==> config.mk <==
export PLATFORM = ihp-sg13g2
export DESIGN_NAME = spdif_pop_sched
export DESIGN_NICKNAME = d
export VERILOG_FILES = /design/src/rtl/spdif_pop_sched.sv
export SDC_FILE = /design/constraint.sdc
export NUM_CORES = 1
export LEC_CHECK = 0
export ABC_CLOCK_PERIOD_IN_PS = 2700
export BUFFER_PORTS_ARGS = -buffer_cell sg13g2_buf_2
export CAP_MARGIN = 5
export CORE_ASPECT_RATIO = 1.75
export CORE_UTILIZATION = 57
export DETAILED_ROUTE_END_ITERATION = 12
export MAX_ROUTING_LAYER = Metal4
export PLACE_DENSITY_LB_ADDON = 0.2
export SLEW_MARGIN = 25
export SYNTH_ARGS = -nofsm -noshare
export SYNTH_HDL_FRONTEND = slang
export SYNTH_SLANG_ARGS = --single-unit
export TNS_END_PERCENT = 100
==> constraint.sdc <==
create_clock -name clk -period 2.7 [get_ports clk]
set_input_delay 0.54 -clock clk [delete_from_list [all_inputs] [get_ports clk]]
set_output_delay 0.54 -clock clk [all_outputs]
set_load 0.1 [all_outputs]
==> src/rtl/spdif_pop_sched.sv <==
// spdif_pop_sched: round-robin read scheduler for the S/PDIF input FIFOs.
// Pops one word per grant, enforces L/R pairing and post-unlock muting.
module spdif_pop_sched #(
  parameter int NUM_IN      = 2,
  parameter int NUM_IN_LOG2 = 1,
  parameter int NUM_RATE    = 5,
  parameter int MUTE_WORDS  = 16
) (
  input  logic                           clk,
  input  logic                           rst,
  input  logic [NUM_IN-1:0]              empty_i,
  input  logic [NUM_IN*24-1:0]           data_i,
  input  logic [NUM_IN-1:0]              lrck_i,
  input  logic [NUM_IN-1:0]              locked_i,
  input  logic [NUM_IN*NUM_RATE-1:0]     rate_i,
  input  logic                           ready_i,
  output logic [NUM_IN-1:0]              pop_o,
  output logic [2*NUM_IN-1:0]            ack_o,
  output logic [23:0]                    data_o,
  output logic [2*NUM_IN*NUM_RATE-1:0]   rate_o,
  output logic [7:0]                     drop_cnt_o
);

  typedef enum logic [1:0] {
    IDLE = 2'd0,
    POP  = 2'd1,
    EMIT = 2'd2
  } state_t;

  state_t state, state_d;

  logic [NUM_IN_LOG2-1:0] rr_ptr;
  logic [NUM_IN_LOG2-1:0] g;
  logic [NUM_IN_LOG2-1:0] pick;
  logic [NUM_IN_LOG2-1:0] cand;
  logic                   hit;
  logic                   grant;

  logic [23:0]            word_q;
  logic [23:0]            last_q;
  logic                   lrck_q;

  logic [NUM_IN-1:0]      expect_l;
  logic [NUM_IN-1:0]      reload;
  logic [7:0]             mute_cnt [NUM_IN];
  logic [NUM_RATE-1:0]    rate_q   [NUM_IN];

  logic                   emit;
  logic                   muted;
  logic                   accept;
  logic                   mis;

  // first non-empty FIFO at or after rr_ptr, wrapping
  always_comb begin
    hit  = 1'b0;
    pick = rr_ptr;
    cand = rr_ptr;
    for (int k = NUM_IN - 1; k >= 0; k--) begin
      cand = NUM_IN_LOG2'((int'(rr_ptr) + k) % NUM_IN);
      if (!empty_i[cand]) begin
        hit  = 1'b1;
        pick = cand;
      end
    end
  end

  // lock loss or rate change restarts the mute window
  always_comb begin
    reload = '0;
    for (int i = 0; i < NUM_IN; i++) begin
      reload[i] = !locked_i[i] ||
        (rate_i[i*NUM_RATE +: NUM_RATE] != rate_q[i]);
    end
  end

  assign grant  = (state == IDLE) && ready_i && hit;
  assign emit   = (state == EMIT);
  assign muted  = reload[g] || (mute_cnt[g] != 8'd0);
  assign accept = emit && !muted && (lrck_q == expect_l[g]);
  assign mis    = emit && !muted && (lrck_q != expect_l[g]);
  assign data_o = accept ? word_q : last_q;

  // state register
  always_ff @(posedge clk or negedge rst) begin
    if (!rst) state <= IDLE;
    else      state <= state_d;
  end

  // next state, pop strobe and channel ack
  always_comb begin
    state_d = state;
    pop_o   = '0;
    ack_o   = '0;
    unique case (state)
      IDLE: if (grant) state_d = POP;
      POP: begin
        pop_o[g] = 1'b1;
        state_d  = EMIT;
      end
      EMIT: begin
        if (accept) ack_o[{g, ~lrck_q}] = 1'b1;
        state_d = IDLE;
      end
      default: state_d = IDLE;
    endcase
  end

  // grant latch, pointer advance, held output word, drop counter
  always_ff @(posedge clk or negedge rst) begin
    if (!rst) begin
      g          <= '0;
      rr_ptr     <= '0;
      word_q     <= '0;
      lrck_q     <= 1'b0;
      last_q     <= '0;
      drop_cnt_o <= '0;
    end else begin
      if (grant) begin
        g      <= pick;
        word_q <= data_i[pick*24 +: 24];
        lrck_q <= lrck_i[pick];
      end
      if (emit) begin
        rr_ptr <= (g == NUM_IN_LOG2'(NUM_IN - 1)) ? '0 : g + 1'b1;
      end
      if (accept) last_q <= word_q;
      if (mis && drop_cnt_o != 8'hFF) drop_cnt_o <= drop_cnt_o + 8'd1;
    end
  end

  // per-input mute window, pairing phase and rate capture
  always_ff @(posedge clk or negedge rst) begin
    if (!rst) begin
      for (int i = 0; i < NUM_IN; i++) begin
        mute_cnt[i] <= 8'(MUTE_WORDS);
        rate_q[i]   <= '0;
        expect_l[i] <= 1'b1;
      end
    end else begin
      for (int i = 0; i < NUM_IN; i++) begin
        if (reload[i]) begin
          mute_cnt[i] <= 8'(MUTE_WORDS);
          rate_q[i]   <= rate_i[i*NUM_RATE +: NUM_RATE];
          expect_l[i] <= 1'b1;
        end else if (emit && g == NUM_IN_LOG2'(i)) begin
          if (mute_cnt[i] != 8'd0) begin
            mute_cnt[i] <= mute_cnt[i] - 8'd1;
            expect_l[i] <= 1'b1;
          end else if (lrck_q == expect_l[i]) begin
            expect_l[i] <= ~expect_l[i];
          end
        end
      end
    end
  end

  // rate code fanned out to both channels of each input
  always_comb begin
    rate_o = '0;
    for (int i = 0; i < NUM_IN; i++) begin
      rate_o[(2*i)*NUM_RATE +: NUM_RATE]   = rate_q[i];
      rate_o[(2*i+1)*NUM_RATE +: NUM_RATE] = rate_q[i];
    end
  end

endmodule

Yosys cells after proc, flatten, opt, wreduce, memory -nomap -nowiden
Index checks and enable logic that the tools add are counted.
{"block": "word_totals", "mem_count": 0, "latch_bits": 0, "word_cells": 115, "reg_bits": 89, "output_inout_bits": 58, "input_bits": 67, "romBits": 0, "mem_bits_rw": 0}
{"block": "classes", "n_reduce_logical": 30, "div": 0, "shifts": 1, "n_mux": 42, "bitwise_logic": 5, "n_addsub": 5, "n_lt_le_gt_ge": 8, "n_mul": 1, "n_eq_ne": 10}
{"op": "two-way mux 8 bit", "n": 9}
{"op": "indexed part select 48 x 7 -> 24 bit", "n": 1}
{"op": "two-way mux 1 bit", "n": 25}
{"op": "two-way mux 24 bit", "n": 1}
{"op": "nonzero test 8 bit", "n": 3}
{"op": "subtractor 8 x 1 -> 8 bit, second input constant", "n": 2}
{"op": "logical AND 1 bit", "n": 10}
{"op": "inequality test 5 bit", "n": 2}
{"op": "adder 8 x 1 -> 8 bit, second input constant", "n": 1}
{"op": "less-than comparator 1 x 2 -> 1 bit, second input constant", "n": 4}
{"op": "two-way mux 4 bit", "n": 2}
{"op": "inequality test 8 bit, second input constant", "n": 1}
{"op": "AND reduction 2 bit", "n": 4}
{"op": "nonzero test 2 bit", "n": 4}
{"op": "nonzero test 3 bit", "n": 2}
{"op": "two-way mux 2 bit", "n": 2}
{"op": "inverter 1 bit", "n": 4}
{"op": "one-hot mux 2 bit (2 select lines)", "n": 1}
{"op": "equality test 1 bit", "n": 3}
{"op": "logical NOT 1 bit", "n": 3}
{"op": "logical OR 1 bit", "n": 3}
{"op": "less-than comparator 2 x 3 -> 1 bit, second input constant", "n": 1}
{"op": "multiplier 1 x 2 -> 3 bit, second input constant", "n": 1}
{"op": "adder 1 bit, second input constant", "n": 2}
{"op": "11 further kinds", "n": 11}

Longest topological paths before layout
Gate-level depths: netlist of the first run.
{"block": "logic_depth", "ltp_word": 11, "ltp_mapped": 7, "ltp_nobuf": 5}

Worst setup path before layout of the first run
No wires, ideal clock.
{"block": "synth_path", "kind": "in2out", "from": "input port rate_i[3]", "to": "output port ack_o[0]", "stages": 5, "path_buffers": 1, "required_ns": 2.160, "arrival_ns": 1.965, "slack_ns": 0.195, "cell_sequence": "xor2_1 nor4_2 nand4_1 buf_4 nor3_1"}
{"block": "synth_via", "elab_chain_cells": 10}
{"element": "from (decl)", "line_no": "15", "rtl": "input logic [NUM_IN*NUM_RATE-1:0] rate_i,"}
{"element": "inequality test 5 bit", "line_no": "72", "rtl": "(rate_i[i*NUM_RATE +: NUM_RATE] != rate_q[i]);"}
{"element": "logical OR 1 bit", "line_no": "71", "rtl": "reload[i] = !locked_i[i] ||"}
{"element": "two-way mux 1 bit (not written as such) (2 in a row)", "line_no": "78", "rtl": "assign muted = reload[g] || (mute_cnt[g] != 8'd0);"}
{"element": "logical OR 1 bit", "line_no": "78"}
{"element": "logical NOT 1 bit", "line_no": "79", "rtl": "assign accept = emit && !muted && (lrck_q == expect_l[g]);"}
{"element": "logical AND 1 bit (2 in a row)", "line_no": "79"}
{"element": "two-way mux 4 bit", "line_no": "101", "rtl": "if (accept) ack_o[{g, ~lrck_q}] = 1'b1;"}
{"element": "two-way mux 4 bit", "line_no": "94", "rtl": "unique case (state)"}
{"element": "to (decl)", "line_no": "18", "rtl": "output logic [2*NUM_IN-1:0] ack_o,"}
No other way between the ends. The select of a mux whose other input is x is not followed.

Worst setup path in the final report of the first run
{"block": "layout_path", "from": "register g", "to": "output port data_o[7]"}
{"block": "layout_via", "elab_chain_cells": 10, "elab_cells_between_ends": 15, "classes_between": "eq/ne: 1; mux: 8; bitwise: 1; reduce/logical: 5"}
{"element": "from (decl)", "line_no": "33", "rtl": "logic [NUM_IN_LOG2-1:0] g;"}
{"element": "from (signal assigned)", "line_no": "119", "rtl": "g <= pick;"}
{"element": "inverter 1 -> 2 bit (not written as such)", "line_no": "78"}
{"element": "two-way mux 8 bit (not written as such) (3 in a row)", "line_no": "78"}
{"element": "nonzero test 8 bit", "line_no": "78"}
{"element": "logical OR 1 bit", "line_no": "78"}
{"element": "logical NOT 1 bit", "line_no": "79"}
{"element": "logical AND 1 bit", "line_no": "79"}
{"element": "logical AND 1 bit *", "line_no": "79"}
{"element": "two-way mux 24 bit *"}
{"element": "to (decl)", "line_no": "19", "rtl": "output logic [23:0] data_o,"}
Mark *: on every way between the ends. The rest lies on a longest branch, timed or not. The select of a mux whose other input is x is not followed.

==> out/summary.log, run 1 <==
qor: clock_network.numCtsBuffers 17
qor: final_layout.most_common_cell_after_layout_fill_and_taps_aside sg13g2_buf_2
qor: synthesis.syn_nets 464
qor: final_layout.areaGrowthSynthToFinish 37.8%
qor: setup_path.setup.worst_path.end_class primary output
qor: timing.timing.clock.skew 0.00574 ns
qor: timing.count_of_endpoints_failing_hold_in_the_final_timing_report 0
qor: setup_path.critPathMaxFanout 6
qor: synthesis.post_synth_main_area_contributors sg13g2_dfrbpq_1, sg13g2_a21oi_1, sg13g2_mux2_1, sg13g2_nor2_1, sg13g2_nor2b_1
qor: timing.fin_tns_setup 0 ns
qor: run.maxCapViolCount 0
qor: setup_path.minimum_setup_slack_among_reg_to_reg_paths 0.99 ns
qor: clock_network.ctsHoldBuffers 0
qor: place.placement.setup.worst_slack 0.0500 ns
qor: power.vdd_ir_drop_max 6.42 mV
qor: global_routing.grt_max_degree 17
qor: detailed_routing.detailedRoute.firstIterationViolations 178
qor: setup_path.worstRegToRegCells 8
qor: synthesis.ys.warnings.count 1
qor: setup_path.path_class reg -> out
qor: final_layout.antenna-diode-count 0
qor: detailed_routing.wl_metal4 289 um
qor: min_path.hold_path_end mute_cnt[15]$_DFFE_PN0P_
qor: synthesis.synth_largest_type_area_fraction 58.2%
qor: setup_path.critPathLaunchType register
qor: final_layout.fin_nets 615
qor: synthesis.post_synth_inst_count 397
qor: power.power_leakage 255 nW
qor: global_routing.first_pass_grt_wire_length 23.0 mm
qor: synthesis.synth_flop_cell sg13g2_dfrbpq_1
qor: die.initial_core_util 59.1%
qor: place.post-dp-hpwl 11.7 mm
qor: detailed_routing.wire_per_inst 26.6 um
qor: die.die_x 122 um
qor: detailed_routing.post_drt_via_cell_ratio 5.88
qor: synthesis.synth-seq-cells 89
qor: timing.finalSetupViolations 0
qor: clock_network.clk_root_buffer_cell sg13g2_buf_8
qor: die.std_cell_rows 39
qor: place.gp_congestion 0.686
qor: synthesis.ys_seq_area_share 58.2%
qor: clock_network.clock_sink_count 89
qor: detailed_routing.route.metal3.wl 5.91 mm
qor: run_status.outcome finished, violations left
qor: timing.finalWorstPathRequiredPeriod 2.52 ns
qor: min_path.number_of_cells_on_the_worst_hold_path 1
qor: detailed_routing.maxUsedRoutingLayer Metal4
qor: min_path.worstHoldPathType reg -> reg
qor: timing.unrepaired_setup_endpoints_after_global_routing no
qor: global_routing.grt_antenna_before_repair 0
qor: timing.worst_slack 0.179 ns
qor: clock_network.tritoncts done
qor: global_routing.all_layer_gr_usage 12.8%
qor: setup_path.crit_required 2.16 ns
qor: final_layout.post-route-util 81.4%
qor: die.die_area 22700 um2
qor: synthesis.ys_types 30
qor: die.tapCellCount 0
qor: setup_path.r2r_end last_q[7]$_DFF_PN0_
qor: synthesis.yosysTopAreaCell sg13g2_dfrbpq_1
qor: die.die_height 187 um
qor: detailed_routing.drt-metal2-wl 8.53 mm
qor: clock_network.max-clock-path-buffers 2
qor: clock_network.insertion_delay 0.30 ns
qor: run_status.failed_checks fanout limit
qor: die.io_pins 125
qor: detailed_routing.routed_wl 14.7 mm
qor: global_routing.first_global_vias 3468
qor: setup_path.rr_startpoint g$_DFFE_PN0P_
qor: timing.hold_slack 0.276 ns
qor: detailed_routing.antenna_left 0
qor: final_layout.drive_above_1_share 27.3%
qor: timing.min_period_over_period 93.4%
qor: clock_network.ctsHtreeMaxLevel 4
qor: final_layout.layout.cells.non_filler 553
qor: timing.fmax 0.397 GHz
qor: timing.fanout_violations 1
qor: synthesis.mappedNetlistArea 7490 um2
qor: synthesis.avgSynthCellArea 18.9 um2
qor: detailed_routing.dr_total_vias 3251
qor: timing.max_slew_margin 81.9%
qor: die.fp.coreArea 12700 um2
qor: global_routing.grt.overflow.total 0
qor: timing.maxSlewViolCount 0
qor: setup_path.worst-endpoint-arrival 1.98 ns
qor: detailed_routing.detailedRoute.firstPassIterationCount 4
qor: detailed_routing.detail_route.drc_violations 0
qor: place.portBuffers 124
qor: place.post-place-cells 525
qor: clock_network.path_clk_slew 0.03 ns
qor: final_layout.layout_common_cells sg13g2_buf_2, sg13g2_dfrbpq_1, sg13g2_a21oi_1
qor: timing.worst-slew-pin-transition 0.454 ns
qor: power.power_density 356 nW/um2
qor: min_path.hp-start mute_cnt[15]$_DFFE_PN0P_
==> how the worst max path moves through the flow <==
stage                         startpoint         to  slack [ns]  depth (start not counted)
finish                     g$_DFFE_PN0P_  data_o[7]        0.18                          9
global route        state[0]$_DFFE_PN0P_  data_o[7]       0.007                          8
CTS                            rate_i[6]  data_o[7]        0.06                          9
detailed placement             rate_i[6]  data_o[7]        0.05                          9
global placement               rate_i[6]  data_o[6]        0.16                          9
floorplan                      rate_i[3]   ack_o[0]        0.19                          5
==> registers in the layout, indices dropped and copies added (netlist names) <==
signal and count:
last_q 24, g 1, rate_o 10, state 2, word_q 24, expect_l 2
mute_cnt 16, lrck_q 1, rr_ptr 1, drop_cnt_o 8
==> layer usage <==
| metal | vias to the layer above | GRT usage (%) |
|---|---|---|
| Metal1 | 1717 | - |
| Metal2 | 1489 | 25.1 |
| Metal4 | 0 | 0.162 |
| Metal3 | 45 | 13.0 |
| Metal5 | - | - |
==> worst max-delay path: stages, from the launching register on <==
cell and delay, ns:
sg13g2_dfrbpq_1 0.24, sg13g2_nand3b_1 0.13, sg13g2_buf_4 0.11, sg13g2_nor4_2 0.18, sg13g2_nand4_1 0.22, sg13g2_a21oi_2 0.12, sg13g2_buf_2 0.13, sg13g2_buf_1 0.18
sg13g2_mux2_1 0.26, sg13g2_buf_16 0.12
==> power by group <==
part           switching, mW  internal [mW]
Combinational          0.238          0.134
Clock                  0.395          0.894
Sequential            0.0614           1.95
==> cells by family after synthesis <==
group	after synthesis	synth area share, %
xor+xnor	20	3.88
buf+inv	43	4.56
simple gates	138	16.7
mux	29	7.03
flops	89	58.2
compound gates	78	9.62
==> synth_stat cells, types with 3 or more instances <==
cell type and instances:
sg13g2_nor4_2 3, sg13g2_nor2b_1 26, sg13g2_and2_1 7, sg13g2_nand2_1 21, sg13g2_nand4_1 10, sg13g2_xor2_1 15, sg13g2_nand2b_1 4, sg13g2_xnor2_1 5
sg13g2_nor3_1 6, sg13g2_or3_1 3, sg13g2_nand3b_1 3, sg13g2_mux2_1 29, sg13g2_a21oi_1 68, sg13g2_inv_1 7, sg13g2_o21ai_1 7, sg13g2_dfrbpq_1 89
sg13g2_nand3_1 8, sg13g2_buf_1 32, sg13g2_nor2_1 38
==> area by class of cell <==
type | count | area, um2
Sequential cell | 89 | 4360
Multi-Input combinational cell | 265 | 2800
Fill cell | 446 | 2350
Timing Repair Buffer | 168 | 2330
Clock buffer | 17 | 749
Clock inverter | 7 | 38.1
Inverter | 7 | 38.1
==> repair_timing <==
| action | 4_1_cts | 5_1_grt |
|---|---|---|
| endpoints found under the setup margin | 0 | 14 |
| setup buffers | 0 | 4 |
| gates resized for setup | 0 | 1 |
==> through the flow <==
step | area [um2] | total power [mW]
global route | 10300 | 3.79
finish | 10300 | 3.67
global placement | 9480 | 2.37
CTS | 10300 | 3.69
floorplan | 7490 | 2.26
detailed placement | 9480 | 2.39
No activity file was read; power rests on OpenSTA's default activity.
==> inputs of run 2 (changes only) <==
BUFFER_PORTS_ARGS = not set   (was -buffer_cell sg13g2_buf_2)
CORE_UTILIZATION = 60   (was 57)
DONT_BUFFER_PORTS = 1   (was not set)
==> out/summary.log, run 2 (synthesized netlist as in run 1, its figures left out) <==
qor: setup_path.crit_path_start state[0]$_DFFE_PN0P_
qor: clock_network.clock_sink_count 89 [unchanged]
qor: clock_network.tritoncts done
qor: setup_path.worst-endpoint-arrival 1.95 ns [-0.03 ns]
qor: min_path.worstHoldPathType in -> reg
qor: clock_network.max-clock-path-buffers 2 [unchanged]
qor: clock_network.ctsHoldBuffers 0 [unchanged]
qor: clock_network.insertion_delay 0.30 ns [about the same]
qor: min_path.hp-start rate_i[7]
qor: final_layout.fillCellCount 514 [+15%]
qor: detailed_routing.post_drt_via_cell_ratio 6.18 [+5.2%]
qor: place.postPlaceCellArea 7730 um2 [-19%]
qor: setup_path.setup.worst_path.end_class primary output
qor: clock_network.ctsHtreeMaxLevel 4 [unchanged]
qor: final_layout.layout_common_cells sg13g2_dfrbpq_1, sg13g2_a21oi_1, sg13g2_nor2_1
qor: final_layout.biggestRegsByFlops last_q x24, word_q x24, mute_cnt x16
qor: timing.worst-slew-pin-transition 0.832 ns [+0.378 ns]
qor: clock_network.numCtsBuffers 17 [unchanged]
qor: timing.fanout_violations 1 [unchanged]
qor: final_layout.post-route-util 70.8% [-11 points]
qor: setup_path.critPathLaunchType register
qor: setup_path.crit_slowest_cell sg13g2_nor4_2
qor: clock_network.path_clk_slew 0.03 ns [about the same]
qor: setup_path.crit_chain nand2b_2 > nor4_2 > nand4_1 > buf_2 > a21oi_2 > buf_4 > buf_8 > mux2_1 > buf_2
qor: timing.finalWorstPathRequiredPeriod 2.49 ns [-0.0319 ns]
qor: final_layout.layout.cells.non_filler 449 [-19%]
qor: die.die_x 119 um [-1.8%]
qor: global_routing.grt_max_degree 90 [+73]
qor: place.post-dp-hpwl 9.71 mm [-17%]
qor: die.std_cell_rows 38 [-2.6%]
qor: global_routing.all_layer_gr_usage 11.9% [-0.86 points]
qor: detailed_routing.detail_route.drc_violations 0 [unchanged]
qor: setup_path.rr_startpoint state[0]$_DFFE_PN0P_
qor: power.power_density 422 nW/um2 [+19%]
qor: die.tapCellCount 0 [unchanged]
qor: run_status.failed_checks fanout limit
qor: clock_network.clk_root_buffer_cell sg13g2_buf_8
qor: final_layout.finish.instance_area 8540 um2 [-17%]
qor: final_layout.antenna-diode-count 0 [unchanged]
qor: die.die_height 183 um [-2.1%]
qor: final_layout.most_common_cell_after_layout_fill_and_taps_aside sg13g2_dfrbpq_1
qor: timing.hold_slack 0.273 ns [-0.00374 ns]
qor: timing.maxSlewViolCount 0 [unchanged]
qor: global_routing.first_pass_grt_wire_length 20.7 mm [-10%]
qor: setup_path.slowest_stage_delay_cp 0.26 ns [about the same]
qor: timing.min_period_over_period 92.2% [-1.2 points]
qor: place.gp_congestion 0.695 [+1.4%]
qor: detailed_routing.dr_total_vias 2776 [-15%]
qor: final_layout.drive_above_1_share 12.2% [-15 points]
qor: timing.max_slew_margin 66.8% [-15 points]
qor: place.placement.setup.worst_slack 0.0977 ns [+0.0476 ns]
qor: setup_path.path_class reg -> out
qor: die.fp.coreArea 12100 um2 [-4.7%]
qor: timing.fin_tns_setup 0 ns [unchanged]
qor: timing.fmax 0.402 GHz [+1.3%]
qor: timing.count_of_endpoints_failing_hold_in_the_final_timing_report 0 [unchanged]
qor: setup_path.critical-path-top-delay-family buffers and inverters
qor: detailed_routing.routed_wl 13.0 mm [-11%]
qor: power.power_leakage 281 nW [+10%]
qor: setup_path.crit_required 2.16 ns [about the same]
qor: final_layout.fin_nets 511 [-17%]
qor: power.report.power.total 3.60 mW [-1.9%]
qor: detailed_routing.antenna_left 0 [unchanged]
qor: setup_path.most_used_cell_along_the_critical_path sg13g2_buf_2
qor: die.io_pins 125 [unchanged]
qor: global_routing.grt_antenna_before_repair 0 [unchanged]
qor: detailed_routing.detailedRoute.firstPassIterationCount 4 [unchanged]
qor: die.initial_core_util 62.1% [+2.9 points]
qor: place.post-place-cells 424 [-19%]
qor: setup_path.path_buf_inv 4 [unchanged]
qor: global_routing.first_global_vias 3020 [-13%]
qor: detailed_routing.detailedRoute.firstIterationViolations 138 [-22%]
qor: final_layout.areaGrowthSynthToFinish 14.0%
qor: global_routing.grt.overflow.total 0 [unchanged]
qor: place.portBuffers 0 [-100%]
qor: run.maxCapViolCount 0 [unchanged]
qor: setup_path.critPathMaxFanout 8 [+2]
qor: timing.timing.clock.skew 0.00982 ns [+0.00408 ns]
qor: timing.unrepaired_setup_endpoints_after_global_routing no
qor: power.vdd_ir_drop_max 6.06 mV [-5.6%]
qor: timing.worst_slack 0.211 ns [+0.0319 ns]
qor: detailed_routing.wire_per_inst 29.0 um [+9.0%]
qor: timing.finalSetupViolations 0 [unchanged]
qor: run_status.outcome finished, violations left
qor: die.die_area 21800 um2 [-3.8%]
[run 2: final timing paths]
| kind | slack, ns | endpoint | depth (start not counted) |
|---|---|---|---|
| min | 0.27 | rate_o[12]$_DFFE_PN0P_ | 0 |
| min in group asynchronous | 0.35 | last_q[12]$_DFF_PN0_ | 0 |
| max in group asynchronous | 2.27 | last_q[15]$_DFF_PN0_ | 0 |
| min reg2reg | 0.28 | mute_cnt[15]$_DFFE_PN0P_ | 1 |
| max | 0.21 | data_o[16] | 9 |
| max reg2reg | 0.88 | last_q[21]$_DFF_PN0_ | 9 |
[run 2: power by group]
part           internal [mW]  total, mW  switching [mW]
combinational         0.0988      0.302           0.203
clock                  0.893       1.29           0.398
sequential              1.95       2.01          0.0575
total                   2.94       3.60           0.659
[run 2: layer usage]
| layer | vias to the layer above | GRT usage, % | routed length, um |
|---|---|---|---|
| Metal1 | 1511 | - | - |
| Metal2 | 1240 | 22.7 | 7500 |
| Metal5 | - | - | 0 |
| Metal3 | 25 | 12.7 | 5370 |
| Metal4 | 0 | 0.191 | 169 |
[run 2: area by class of cell]
cell class	count	area, um2	share of cell area (%)
repair buffers	64	553	6.48
clock buffers	17	749	8.78
inverters	7	38.1	0.446
multi-input cells	265	2800	32.8
flip-flops and latches	89	4360	51.1
clock inverters	7	38.1	0.446
[run 2: repair_timing]
| item | in CTS | in global routing |
|---|---|---|
| setup endpoints to repair | 0 | 15 |
| gates resized for setup | 0 | 2 |
| setup buffers | 0 | 1 |
